<file path="src/rtl/mero_bus_pkg.sv">
// rtl/mero_bus_pkg.sv - shared FSM encoding and default widths for the memory bus arbiter
package mero_bus_pkg;

    localparam int unsigned DEF_ADDR_W = 32;
    localparam int unsigned DEF_DATA_W = 32;

    localparam logic [1:0] ST_IDLE       = 2'd0;
    localparam logic [1:0] ST_INSTR_BUSY = 2'd1;
    localparam logic [1:0] ST_DATA_BUSY  = 2'd2;
    localparam logic [1:0] ST_DONE       = 2'd3;

endpackage

</file>
<file path="src/rtl/mem_bus_arbiter.sv">
// rtl/mem_bus_arbiter.sv - instruction/data port arbiter onto one memory bus (macro ARB_ROUND_ROBIN_EN: alternate grant on contention)
module mem_bus_arbiter
    import mero_bus_pkg::*;
#(
    parameter int unsigned ADDR_W = DEF_ADDR_W,
    parameter int unsigned DATA_W = DEF_DATA_W
) (
    input  logic                clk_i,
    input  logic                rst_i,
    input  logic                instr_rd_i,
    input  logic [ADDR_W-1:0]   instr_addr_i,
    output logic [DATA_W-1:0]   instr_rdata_o,
    output logic                instr_ready_o,
    input  logic                data_rd_i,
    input  logic                data_wr_i,
    input  logic [ADDR_W-1:0]   data_addr_i,
    input  logic [DATA_W-1:0]   data_wdata_i,
    input  logic [DATA_W/8-1:0] data_be_i,
    output logic [DATA_W-1:0]   data_rdata_o,
    output logic                data_ready_o,
    output logic                mem_req_o,
    output logic                mem_we_o,
    output logic [ADDR_W-1:0]   mem_addr_o,
    output logic [DATA_W-1:0]   mem_wdata_o,
    output logic [DATA_W/8-1:0] mem_be_o,
    input  logic [DATA_W-1:0]   mem_rdata_i,
    input  logic                mem_ack_i
);

    logic [1:0]          state_q, state_d;
    logic [ADDR_W-1:0]   addr_q;
    logic [DATA_W-1:0]   wdata_q;
    logic [DATA_W/8-1:0] be_q;
    logic                we_q;
    logic [DATA_W-1:0]   instr_rdata_q;
    logic [DATA_W-1:0]   data_rdata_q;
    logic                instr_done_q;
    logic                data_done_q;
    // Set once the granted port drops its request; the bus cycle still finishes but its result is dropped.
    logic                abandon_q;

    logic instr_pend;
    logic data_pend;
    logic in_busy;
    logic busy_pend;
    logic grant_data;

    assign instr_pend = instr_rd_i;
    assign data_pend  = data_rd_i | data_wr_i;
    assign in_busy    = (state_q == ST_INSTR_BUSY) || (state_q == ST_DATA_BUSY);
    assign busy_pend  = (state_q == ST_INSTR_BUSY) ? instr_pend : data_pend;

`ifdef ARB_ROUND_ROBIN_EN
    // 1 when the data port received the most recent grant.
    logic last_grant_q;
    assign grant_data = data_pend && (!instr_pend || !last_grant_q);
`else
    assign grant_data = data_pend;
`endif

    // Next-state logic: grant from IDLE, wait for ack in BUSY, one DONE cycle.
    always_comb begin
        state_d = state_q;
        case (state_q)
            ST_IDLE: begin
                if (grant_data) begin
                    state_d = ST_DATA_BUSY;
                end else if (instr_pend) begin
                    state_d = ST_INSTR_BUSY;
                end
            end
            ST_INSTR_BUSY,
            ST_DATA_BUSY: begin
                if (mem_ack_i) begin
                    state_d = ST_DONE;
                end
            end
            default: state_d = ST_IDLE;
        endcase
    end

    // State, captured request fields, read data and single-cycle done flags.
    always_ff @(posedge clk_i or negedge rst_i) begin
        if (!rst_i) begin
            state_q       <= ST_IDLE;
            addr_q        <= '0;
            wdata_q       <= '0;
            be_q          <= '0;
            we_q          <= 1'b0;
            instr_rdata_q <= '0;
            data_rdata_q  <= '0;
            instr_done_q  <= 1'b0;
            data_done_q   <= 1'b0;
            abandon_q     <= 1'b0;
`ifdef ARB_ROUND_ROBIN_EN
            last_grant_q  <= 1'b0;
`endif
        end else begin
            state_q      <= state_d;
            instr_done_q <= 1'b0;
            data_done_q  <= 1'b0;
            if (state_q == ST_IDLE) begin
                abandon_q <= 1'b0;
                if (grant_data) begin
                    addr_q  <= data_addr_i;
                    wdata_q <= data_wdata_i;
                    be_q    <= data_be_i;
                    we_q    <= data_wr_i;
`ifdef ARB_ROUND_ROBIN_EN
                    last_grant_q <= 1'b1;
`endif
                end else if (instr_pend) begin
                    addr_q  <= instr_addr_i;
                    wdata_q <= '0;
                    be_q    <= '0;
                    we_q    <= 1'b0;
`ifdef ARB_ROUND_ROBIN_EN
                    last_grant_q <= 1'b0;
`endif
                end
            end else if (in_busy) begin
                if (!busy_pend) begin
                    abandon_q <= 1'b1;
                end
                if (mem_ack_i && busy_pend && !abandon_q) begin
                    if (state_q == ST_INSTR_BUSY) begin
                        instr_rdata_q <= mem_rdata_i;
                        instr_done_q  <= 1'b1;
                    end else begin
                        data_done_q <= 1'b1;
                        if (!we_q) begin
                            data_rdata_q <= mem_rdata_i;
                        end
                    end
                end
            end
        end
    end

    assign mem_req_o   = in_busy;
    assign mem_we_o    = in_busy & we_q;
    assign mem_addr_o  = in_busy ? addr_q  : '0;
    assign mem_wdata_o = in_busy ? wdata_q : '0;
    assign mem_be_o    = in_busy ? be_q    : '0;

    assign instr_rdata_o = instr_rdata_q;
    assign data_rdata_o  = data_rdata_q;
    assign instr_ready_o = !instr_pend || instr_done_q;
    assign data_ready_o  = !data_pend  || data_done_q;

endmodule

</file>
<file path="config.mk">
export PLATFORM = ihp-sg13g2
export DESIGN_NAME = mem_bus_arbiter
export DESIGN_NICKNAME = d
export VERILOG_FILES = /design/src/rtl/mero_bus_pkg.sv /design/src/rtl/mem_bus_arbiter.sv
export SDC_FILE = /design/constraint.sdc
export NUM_CORES = 1
export LEC_CHECK = 0
export BUFFER_PORTS_ARGS = -buffer_cell sg13g2_buf_2
export CORE_MARGIN = 20
export CORE_UTILIZATION = 50
export CTS_CLUSTER_DIAMETER = 40
export CTS_CLUSTER_SIZE = 5
export DETAILED_ROUTE_END_ITERATION = 7
export PLACE_DENSITY = 0.82
export SLEW_MARGIN = 20
export SYNTH_ARGS = -nofsm -noshare
export SYNTH_HDL_FRONTEND = slang
export SYNTH_SLANG_ARGS = --single-unit
</file>
<file path="constraint.sdc">
create_clock -name clk_i -period 1.65 [get_ports clk_i]
set_input_delay 0 -clock clk_i [delete_from_list [all_inputs] [get_ports clk_i]]
set_output_delay 0 -clock clk_i [all_outputs]
set_load 0.005 [all_outputs]
</file>
==> run_results.csv, run 1 <==
group,metric,value,unit
run_status,status,"complete, but fails checks",
run_status,violations,"fanout limit",
floorplan,rows,38,
clock_tree,cts_resized,0,
sta,finalSetupViolCount,0,
power_and_ir_drop,power.leakage,440,nW
logic_synthesis,ys.warnings.count,1,
sta,clock-skew-final,6.24,ps
worst_setup_path,path_cells,"xor2_1 -> buf_2 -> buf_1 -> and2_1 -> buf_2",
clock_tree,cts_htree_levels,5,
logic_synthesis,synth-seq-cells,138,
sta,drv_fanout,1,
floorplan,tapCellCount,0,
power_and_ir_drop,power_density,912,nW/µm²
global_routing,use_metal2,34.2,%
sta,tns,0,ps
sta,period_share,94.0,%
placement,postPlaceCellArea,13900,µm²
detailed_routing,drt-pass1-iter-count,5,
sta,fmax,645,MHz
floorplan,floorplan.initialDensity,52.1,%
clock_tree,cts_tree,"built",
detailed_routing,ant_nets,0,
global_routing,grt.overflow.total,0,
detailed_routing,via_count,5899,
min_path,min_path_type,"in -> async",
logic_synthesis,synthTopCellsByArea,"dfrbpq_1 (60%), mux2_1 (21%), and2_1 (5.6%)",
final_layout,antenna_cells,0,
placement,place_congestion,0.616,
final_layout,syn2layout_area_growth,58.4,%
logic_synthesis,synthFlopType,"dfrbpq_1",
logic_synthesis,synthDominantCellAreaShare,60.5,%
clock_tree,clk_pin_slew,30,ps
clock_tree,cts-buffers-inserted,49,
global_routing,busiest_layer,"Metal2",
sta,fin_crit,1550,ps
floorplan,die_h,190,µm
final_layout,fin_area,17700,µm²
final_layout,n_fill_cell,671,
worst_setup_path,crit_type,"reg -> out",
floorplan,die_area,35900,µm²
worst_setup_path,crit_arrival,1550,ps
power_and_ir_drop,ir_drop,8150,µV
logic_synthesis,syn-cell-area,11200,µm²
final_layout,nets,1147,
global_routing,grt_usage,12.2,%
worst_setup_path,worstPathRequired,1650,ps
worst_setup_path,cp_slowest_cell,"xor2_1",
worst_setup_path,cpMostUsedCell,"buf_2",
global_routing,grt_pass1_wl,48800,µm
detailed_routing,vias_per_cell,5.80,
placement,dp.final_hpwl,21900,µm
job,max-cap-violations,0,
logic_synthesis,syn-instance-count,503,
clock_tree,clock-sinks,138,
floorplan,num_io_pins,274,
sta,slew_viol_final,0,
global_routing,grt_pass1_vias,6149,
global_routing,antenna_found_initial,0,
worst_setup_path,cp_max_fo,8,
global_routing,use_metal3,15.6,%
sta,worst_slack,98.6,ps
logic_synthesis,seq_area_frac_synth,60.5,%
detailed_routing,detail_route.wl_per_cell,32.8,µm
logic_synthesis,synth_cell_types,22,
worst_setup_path,end_kind,"output port",
worst_setup_path,cpPeakStageDelay,340,ps
logic_synthesis,synth_commonest_cells,"dfrbpq_1 (138), mux2_1 (127), and2_1 (69), o21ai_1 (39)",
clock_tree,clockBufferDepth,3,
logic_synthesis,syn_area_per_cell,22.2,µm²
placement,preCtsSetupSlack,244,ps
sta,worstMarginPinSlew,397,ps
logic_synthesis,synth.most_common_cell,"dfrbpq_1",
global_routing,grt_start_max_net_pins,17,
sta,hold_violations,0,
sta,slew-limit-headroom,84.2,%
floorplan,core,21400,µm²
logic_synthesis,synth_top_cell_by_area,"dfrbpq_1",
floorplan,die_w,190,µm
detailed_routing,drt-total-wl,33300,µm
worst_setup_path,start_kind,"register",
detailed_routing,drc_errors,0,
clock_tree,cts-root-buf,"buf_8",
clock_tree,clk_latency,360,ps
global_routing,use_metal4,1.36,%
placement,port_buffers,273,
sta,rsz0062_at_grt,"false",
logic_synthesis,syn_nets,641,
detailed_routing,drtIter0Drc,381,
final_layout,drive_gt1_share,33.4,%
-- timing repair --
item                                   CTS  global route
endpoints found under the hold margin  137             0
setup buffers                            0             0
hold buffers                           137             0
setup endpoints to repair                0             0
-- critical path, delay by kind of cell, from the launching register on --
family / cells / cell delay [ps]
XOR/XNOR: 1 / 340
AND/OR/NAND/NOR: 1 / 150
flip-flops: 1 / 260
buffers and inverters: 3 / 450
-- where the power goes --
part / internal (W) / total (W) / switching, W
registers: 0.00677 / 0.00740 / 0.000628
clock network: 0.00289 / 0.00410 / 0.00122
logic: 0.00263 / 0.00464 / 0.00200
total: 0.0123 / 0.0161 / 0.00385
-- placed cells by master (no fill, tap or decap), drive strengths merged, types with 2 or more instances in the layout --
master | Yosys | layout
o21ai | 39 | 39
and2 | 69 | 69
nor3 | 4 | 4
nand2b | 3 | 3
mux2 | 129 | 129
buf | 37 | 404
dfrbpq | 138 | 138
nand3 | 36 | 36
inv | 36 | 46
nor2 | 3 | 3
nand2 | 2 | 2
dlygate4sd3 | 0 | 137
-- worst paths after layout --
kind / from / endpoint / slack, ps / depth (start not counted)
max: state_q[0] / mem_addr_o[25] / 100 / 5
min: rst_i / instr_rdata_o[26] / 40 / 2
max reg2reg: state_q[1] / data_rdata_o[27] / 180 / 4
min reg2reg: wdata_q[29] / wdata_q[29] / 300 / 2
max in group asynchronous: rst_i / instr_rdata_o[15] / 1120 / 4
min in group clk_i: data_wdata_i[29] / wdata_q[29] / 190 / 4
-- sequential cells by signal, indices dropped and copies added, names as in the netlist --
signal / flops
abandon_q: 1
data_done_q: 1
be_q: 4
data_rdata_o: 32
we_q: 1
instr_done_q: 1
wdata_q: 32
addr_q: 32
instr_rdata_o: 32
state_q: 2
-- per-layer routing --
layer / part of all wire, % / routed length (µm) / vias to the layer above
Metal5: 0 / 0 / -
Metal4: 6.0 / 2010 / 0
Metal3: 36 / 12100 / 218
Metal2: 58 / 19200 / 2842
Metal1: - / - / 2839
-- cells by family after synthesis --
group	synth area share (%)
AOI/OAI and AO/OA	3.34
xor gates and xnor gates	0.130
DFF	60.5
buffers and inverters	5.18
and+or+nand+nor	9.89
muxes	21.0
-- cell type report --
class / instances / area (µm²) / share of cell area (%)
clock inverters: 10 / 54.4 / 0.307
repair buffers: 492 / 5350 / 30.2
inverters: 36 / 196 / 1.11
clock buffers: 49 / 1500 / 8.50
multi-input cells: 292 / 3840 / 21.7
flip-flops and latches: 138 / 6760 / 38.2
-- per-stage QoR --
| step | hold WS, ps | cells | power, W | utilization, % |
|---|---|---|---|---|
| detailed placement | 170 | 821 | 0.0117 | 64.9 |
| floorplan | 30.7 | 503 | 0.00938 | - |
| finish | 42.0 | 1017 | 0.0161 | 82.6 |
| global route | 11.0 | 1017 | 0.0168 | 82.6 |
| CTS | 6.21 | 1017 | 0.0160 | 82.6 |
| global placement | 168 | 821 | 0.0115 | 64.9 |
(Power assumes the default switching activity.)
==> run 2, diff against run 1 <==
--- a/config.mk
+++ b/config.mk
@@ -6,6 +6,7 @@
 export NUM_CORES = 1
 export LEC_CHECK = 0
 export BUFFER_PORTS_ARGS = -buffer_cell sg13g2_buf_2
+export CORE_ASPECT_RATIO = 0.9
 export CORE_MARGIN = 20
 export CORE_UTILIZATION = 50
 export CTS_CLUSTER_DIAMETER = 40
==> run 2 against run 1 <==
The run still ends with fanout limit unresolved. Core utilization grew 0.53 points. Via count is essentially flat. Power is essentially flat. Flip-flop and latch count is the same. Combinational power grew 0.9%. Clock power is essentially flat. Die area is essentially flat. Critical path depth grew 1. Maximum frequency grew 7.4%. Setup slack gained 110 ps. Critical endpoint is now mem_addr_o[14]. Largest cell class unchanged. Largest power group unchanged.
==> run_results.csv, run 2 (synthesis results as in run 1) <==
group,metric,value,unit
run_status,status,"complete, but fails checks",
run_status,violations,"fanout limit",
placement,dp.final_hpwl,21900,µm
power_and_ir_drop,switching_share,23.6,%
detailed_routing,vias_per_cell,5.82,
detailed_routing,drt-pass1-iter-count,4,
min_path,min_path_type,"in -> reg",
detailed_routing,ant_nets,0,
worst_setup_path,crit_type,"reg -> out",
final_layout,antenna_cells,0,
sta,rsz0062_at_grt,"false",
global_routing,grt_pass1_vias,6038,
global_routing,grt_usage,12.0,%
floorplan,floorplan.initialDensity,52.3,%
sta,tns,0,ps
power_and_ir_drop,power.leakage,441,nW
job,max-cap-violations,0,
clock_tree,cts_tree,"built",
floorplan,core,21400,µm²
clock_tree,clk_latency,360,ps
clock_tree,clk_pin_slew,20,ps
global_routing,antenna_found_initial,0,
sta,slew-limit-headroom,84.6,%
detailed_routing,detail_route.wl_per_cell,32.5,µm
final_layout,n_fill_cell,636,
sta,slew_viol_final,0,
final_layout,syn2layout_area_growth,58.8,%
sta,finalSetupViolCount,0,
sta,hold_violations,0,
final_layout,drive_gt1_share,33.2,%
placement,place_congestion,0.630,
floorplan,num_io_pins,274,
sta,fin_crit,1450,ps
global_routing,grt.overflow.total,0,
worst_setup_path,crit_arrival,1450,ps
sta,worstMarginPinSlew,385,ps
clock_tree,clock-sinks,138,
floorplan,die_w,198,µm
floorplan,die_h,182,µm
clock_tree,cts-buffers-inserted,49,
power_and_ir_drop,p_comb_share,29.0,%
clock_tree,cts-root-buf,"buf_8",
worst_setup_path,start_kind,"register",
placement,port_buffers,273,
floorplan,tapCellCount,0,
power_and_ir_drop,seqPwrFrac,45.8,%
floorplan,rows,36,
detailed_routing,drtIter0Drc,361,
worst_setup_path,cp_max_fo,8,
clock_tree,clockBufferDepth,3,
global_routing,use_metal3,15.5,%
power_and_ir_drop,ir_drop,10600,µV
sta,clock-skew-final,7.66,ps
sta,drv_fanout,1,
final_layout,nets,1144,
power_and_ir_drop,power.internal,0.0123,W
global_routing,use_metal2,34.3,%
detailed_routing,drt-total-wl,33000,µm
sta,fmax,692,MHz
detailed_routing,drc_errors,0,
sta,period_share,87.6,%
power_and_ir_drop,switchingPower,0.00382,W
power_and_ir_drop,power_frac_clock,25.3,%
global_routing,use_metal4,0.393,%
power_and_ir_drop,finalPower,0.0162,W
global_routing,grt_start_max_net_pins,17,
power_and_ir_drop,power_density,910,nW/µm²
global_routing,grt_pass1_wl,48000,µm
worst_setup_path,end_kind,"output port",
floorplan,die_area,35900,µm²
worst_setup_path,worstPathRequired,1650,ps
final_layout,final_common_cell,"buf_2",
clock_tree,cts_htree_levels,5,
detailed_routing,via_count,5897,
global_routing,busiest_layer,"Metal2",
final_layout,mostFrequentLayoutCells,"buf_2 (279), dfrbpq_1 (138), dlygate4sd3_1 (138), mux2_1 (127), and2_1 (69)",
[run 2: layer usage]
layer	vias up	wire (µm)	share of wire, %
Metal1	2836	-	-
Metal2	2849	19200	58
Metal3	212	12200	37
Metal4	0	1570	4.8
Metal5	-	0	0
[run 2: final timing paths]
kind                                   to       startpoint  cells past startpoint  slack (ps)
setup / recovery           mem_addr_o[14]       state_q[1]                      6         200
hold / removal                 wdata_q[3]  data_wdata_i[3]                      4         180
setup reg to reg               addr_q[26]       state_q[0]                      5         240
hold reg to reg                wdata_q[3]       wdata_q[3]                      2         300
max in group asynchronous     wdata_q[25]            rst_i                      5         810
min in group asynchronous     wdata_q[10]            rst_i                      3         320
[run 2: layout make-up]
cell class / instances / area, µm² / area share (%)
repair buffers: 489 / 5400 / 30.4
clock inverters: 10 / 54.4 / 0.307
clock buffers: 49 / 1500 / 8.47
flip-flops and latches: 138 / 6760 / 38.1
multi-input cells: 292 / 3840 / 21.6
inverters: 36 / 196 / 1.10
[run 2: critical path, stage by stage (launching register included)]
cell,delay (ps)
dfrbpq_1,250
xor2_1,180
buf_8,110
buf_1,150
buf_1,180
and2_1,130
buf_2,80
[run 2: what timing repair did]
| item | CTS | global route |
|---|---|---|
| hold buffers | 138 | 0 |
| endpoints found under the setup margin | 0 | 38 |
| gates resized for setup | 0 | 0 |
| hold endpoints to repair | 139 | 0 |
| setup buffers | 0 | 2 |
[run 2: power by group through the flow]
stage	clock (W)	sequential, W	combinational [W]
after floorplan	0	0.00720	0.00218
after global placement	0	0.00732	0.00418
after detailed placement	0	0.00736	0.00427
after CTS	0.00411	0.00736	0.00453
after global routing	0.00425	0.00751	0.00508
final	0.00408	0.00739	0.00468
[run 2: per-stage QoR]
| stage | setup WS, ps | utilization (%) | hold slack [ps] | area, µm² | instances |
|---|---|---|---|---|---|
| finish | 205 | 83.1 | 181 | 17700 | 1014 |
| global route | 96.7 | 83.1 | 161 | 17700 | 1014 |
| global placement | 333 | 65.1 | 169 | 13900 | 815 |
| detailed placement | 242 | 65.1 | 170 | 13900 | 815 |
| floorplan | 473 | - | 30.7 | 11200 | 503 |
| CTS | 48.3 | 83.0 | 158 | 17700 | 1012 |
==> run 3, diff against run 2 <==
--- a/config.mk
+++ b/config.mk
@@ -8,11 +8,11 @@
 export BUFFER_PORTS_ARGS = -buffer_cell sg13g2_buf_2
 export CORE_ASPECT_RATIO = 0.9
 export CORE_MARGIN = 20
-export CORE_UTILIZATION = 50
+export CORE_UTILIZATION = 47
 export CTS_CLUSTER_DIAMETER = 40
 export CTS_CLUSTER_SIZE = 5
 export DETAILED_ROUTE_END_ITERATION = 7
-export PLACE_DENSITY = 0.82
+export PLACE_DENSITY = 0.77
 export SLEW_MARGIN = 20
 export SYNTH_ARGS = -nofsm -noshare
 export SYNTH_HDL_FRONTEND = slang
==> run 3 against run 2 <==
The run still ends with fanout limit unresolved. Die area is 5.0% higher. Via count fell by 3.8%. Wire length down 0.14%. Worst hold slack got worse by 3.5 ps. Maximum frequency fell by 3.8%. Design area down 0.21%. Critical path type is now in -> reg.
==> run_results.csv, run 3 (synthesis results as in run 1) <==
group,metric,value,unit
power_and_ir_drop,power.leakage,515,nW
floorplan,floorplan.initialDensity,49.3,%
worst_setup_path,rrSetupSlack,190,ps
sta,worstMarginPinSlew,437,ps
sta,whs,178,ps
power_and_ir_drop,power_density,908,nW/µm²
final_layout,nets,1144,
detailed_routing,drt-total-wl,32900,µm
global_routing,grt_usage,11.7,%
global_routing,use_metal4,0.446,%
clock_tree,clock-sinks,138,
sta,clock-skew-final,8.97,ps
min_path,min_path_type,"in -> reg",
global_routing,grt_start_max_net_pins,17,
sta,rsz0062_at_grt,"false",
sta,slew_viol_final,0,
global_routing,use_metal2,31.4,%
run_status,status,"complete, but fails checks",
worst_setup_path,r2r_end,"data_rdata_o[4]",
clock_tree,clk_pin_slew,20,ps
floorplan,rows,37,
clock_tree,cts_htree_levels,5,
final_layout,final_util,78.1,%
clock_tree,cts_tree,"built",
job,max-cap-violations,0,
global_routing,busiest_layer,"Metal2",
worst_setup_path,reg2reg_depth,4,
floorplan,num_io_pins,274,
final_layout,antenna_cells,0,
global_routing,use_metal3,16.9,%
final_layout,drive_gt1_share,33.7,%
sta,finalSetupViolCount,0,
min_path,holdPathEnd,"wdata_q[20]",
sta,fmax,666,MHz
sta,period_share,91.0,%
clock_tree,cts-root-buf,"buf_8",
detailed_routing,via_count,5670,
global_routing,grt_pass1_wl,48500,µm
worst_setup_path,cp_max_fo,8,
sta,drv_fanout,1,
worst_setup_path,crit_arrival,1750,ps
worst_setup_path,crit_type,"in -> reg",
placement,port_buffers,273,
placement,place_congestion,0.636,
final_layout,mostFrequentLayoutCells,"buf_2 (285), dfrbpq_1 (138), dlygate4sd3_1 (138), mux2_1 (127), and2_1 (69)",
floorplan,tapCellCount,0,
sta,hold_violations,0,
floorplan,core,22700,µm²
min_path,min_from,"data_wdata_i[20]",
worst_setup_path,worstPathRequired,1900,ps
sta,fin_crit,1500,ps
floorplan,die_h,186,µm
placement,dp.final_hpwl,22000,µm
worst_setup_path,r2r-start,"state_q[1]",
worst_setup_path,end_kind,"register",
final_layout,n_fill_cell,789,
global_routing,antenna_found_initial,0,
detailed_routing,drtIter0Drc,320,
global_routing,grt_pass1_vias,6053,
detailed_routing,drc_errors,0,
detailed_routing,detail_route.wl_per_cell,32.5,µm
run_status,violations,"fanout limit",
sta,slew-limit-headroom,82.6,%
clock_tree,clockBufferDepth,3,
sta,tns,0,ps
clock_tree,cts-buffers-inserted,49,
final_layout,final_common_cell,"buf_2",
power_and_ir_drop,ir_drop,8260,µV
global_routing,grt.overflow.total,0,
worst_setup_path,start_kind,"input pin",
placement,preCtsSetupSlack,243,ps
floorplan,die_w,203,µm
floorplan,die_area,37700,µm²
detailed_routing,vias_per_cell,5.59,
sta,worst_slack,148,ps
final_layout,syn2layout_area_growth,58.5,%
detailed_routing,ant_nets,0,
detailed_routing,drt-pass1-iter-count,4,
min_path,min_path_cells,4,
clock_tree,clk_latency,370,ps
-- run 3: worst max-delay path by stage --
stage,start,to
floorplan,state_q[0],data_rdata_o[10]
global placement,state_q[0],wdata_q[22]
detailed placement,state_q[0],wdata_q[18]
CTS,state_q[0],mem_wdata_o[18]
global route,state_q[0],mem_wdata_o[24]
finish,data_wr_i,addr_q[30]
-- run 3: final cells by class --
| cell class | count | area, µm² | area share [%] |
|---|---|---|---|
| Clock buffer | 49 | 1500 | 8.49 |
| Inverter | 36 | 196 | 1.11 |
| Timing Repair Buffer | 489 | 5360 | 30.2 |
| Sequential cell | 138 | 6760 | 38.2 |
| Clock inverter | 10 | 54.4 | 0.307 |
| Multi-Input combinational cell | 292 | 3840 | 21.7 |
-- run 3: layer usage --
| metal | part of all wire (%) | routed length (µm) |
|---|---|---|
| Metal2 | 57 | 18700 |
| Metal3 | 41 | 13500 |
| Metal5 | 0.012 | 4 |
| Metal4 | 2.3 | 770 |
-- run 3: what timing repair did --
| action | in CTS | in global routing |
|---|---|---|
| hold endpoints to repair | 138 | 0 |
| setup endpoints to repair | 0 | 25 |
| hold buffers | 138 | 0 |
| setup buffers | 0 | 1 |
| resized for setup | 0 | 5 |
-- run 3: stage by stage --
stage / instances / total power, W / area, µm²
after floorplan: 503 / 0.00938 / 11200
after global placement: 816 / 0.0114 / 13900
after detailed placement: 816 / 0.0116 / 13900
after CTS: 1013 / 0.0160 / 17700
after global routing: 1014 / 0.0168 / 17700
final: 1014 / 0.0161 / 17700
-- run 3: report_power, final --
group	internal [W]	switching, W
clock network	0.00289	0.00124
logic	0.00260	0.00197
registers	0.00677	0.000604
total	0.0123	0.00382
-- run 3: critical path, cell delays in order --
cell and delay (ps):
dlygate4sd3_1 360, buf_2 110, or2_2 170, buf_1 180, buf_2 190, mux2_1 200, dlygate4sd3_1 410, mux2_1 120
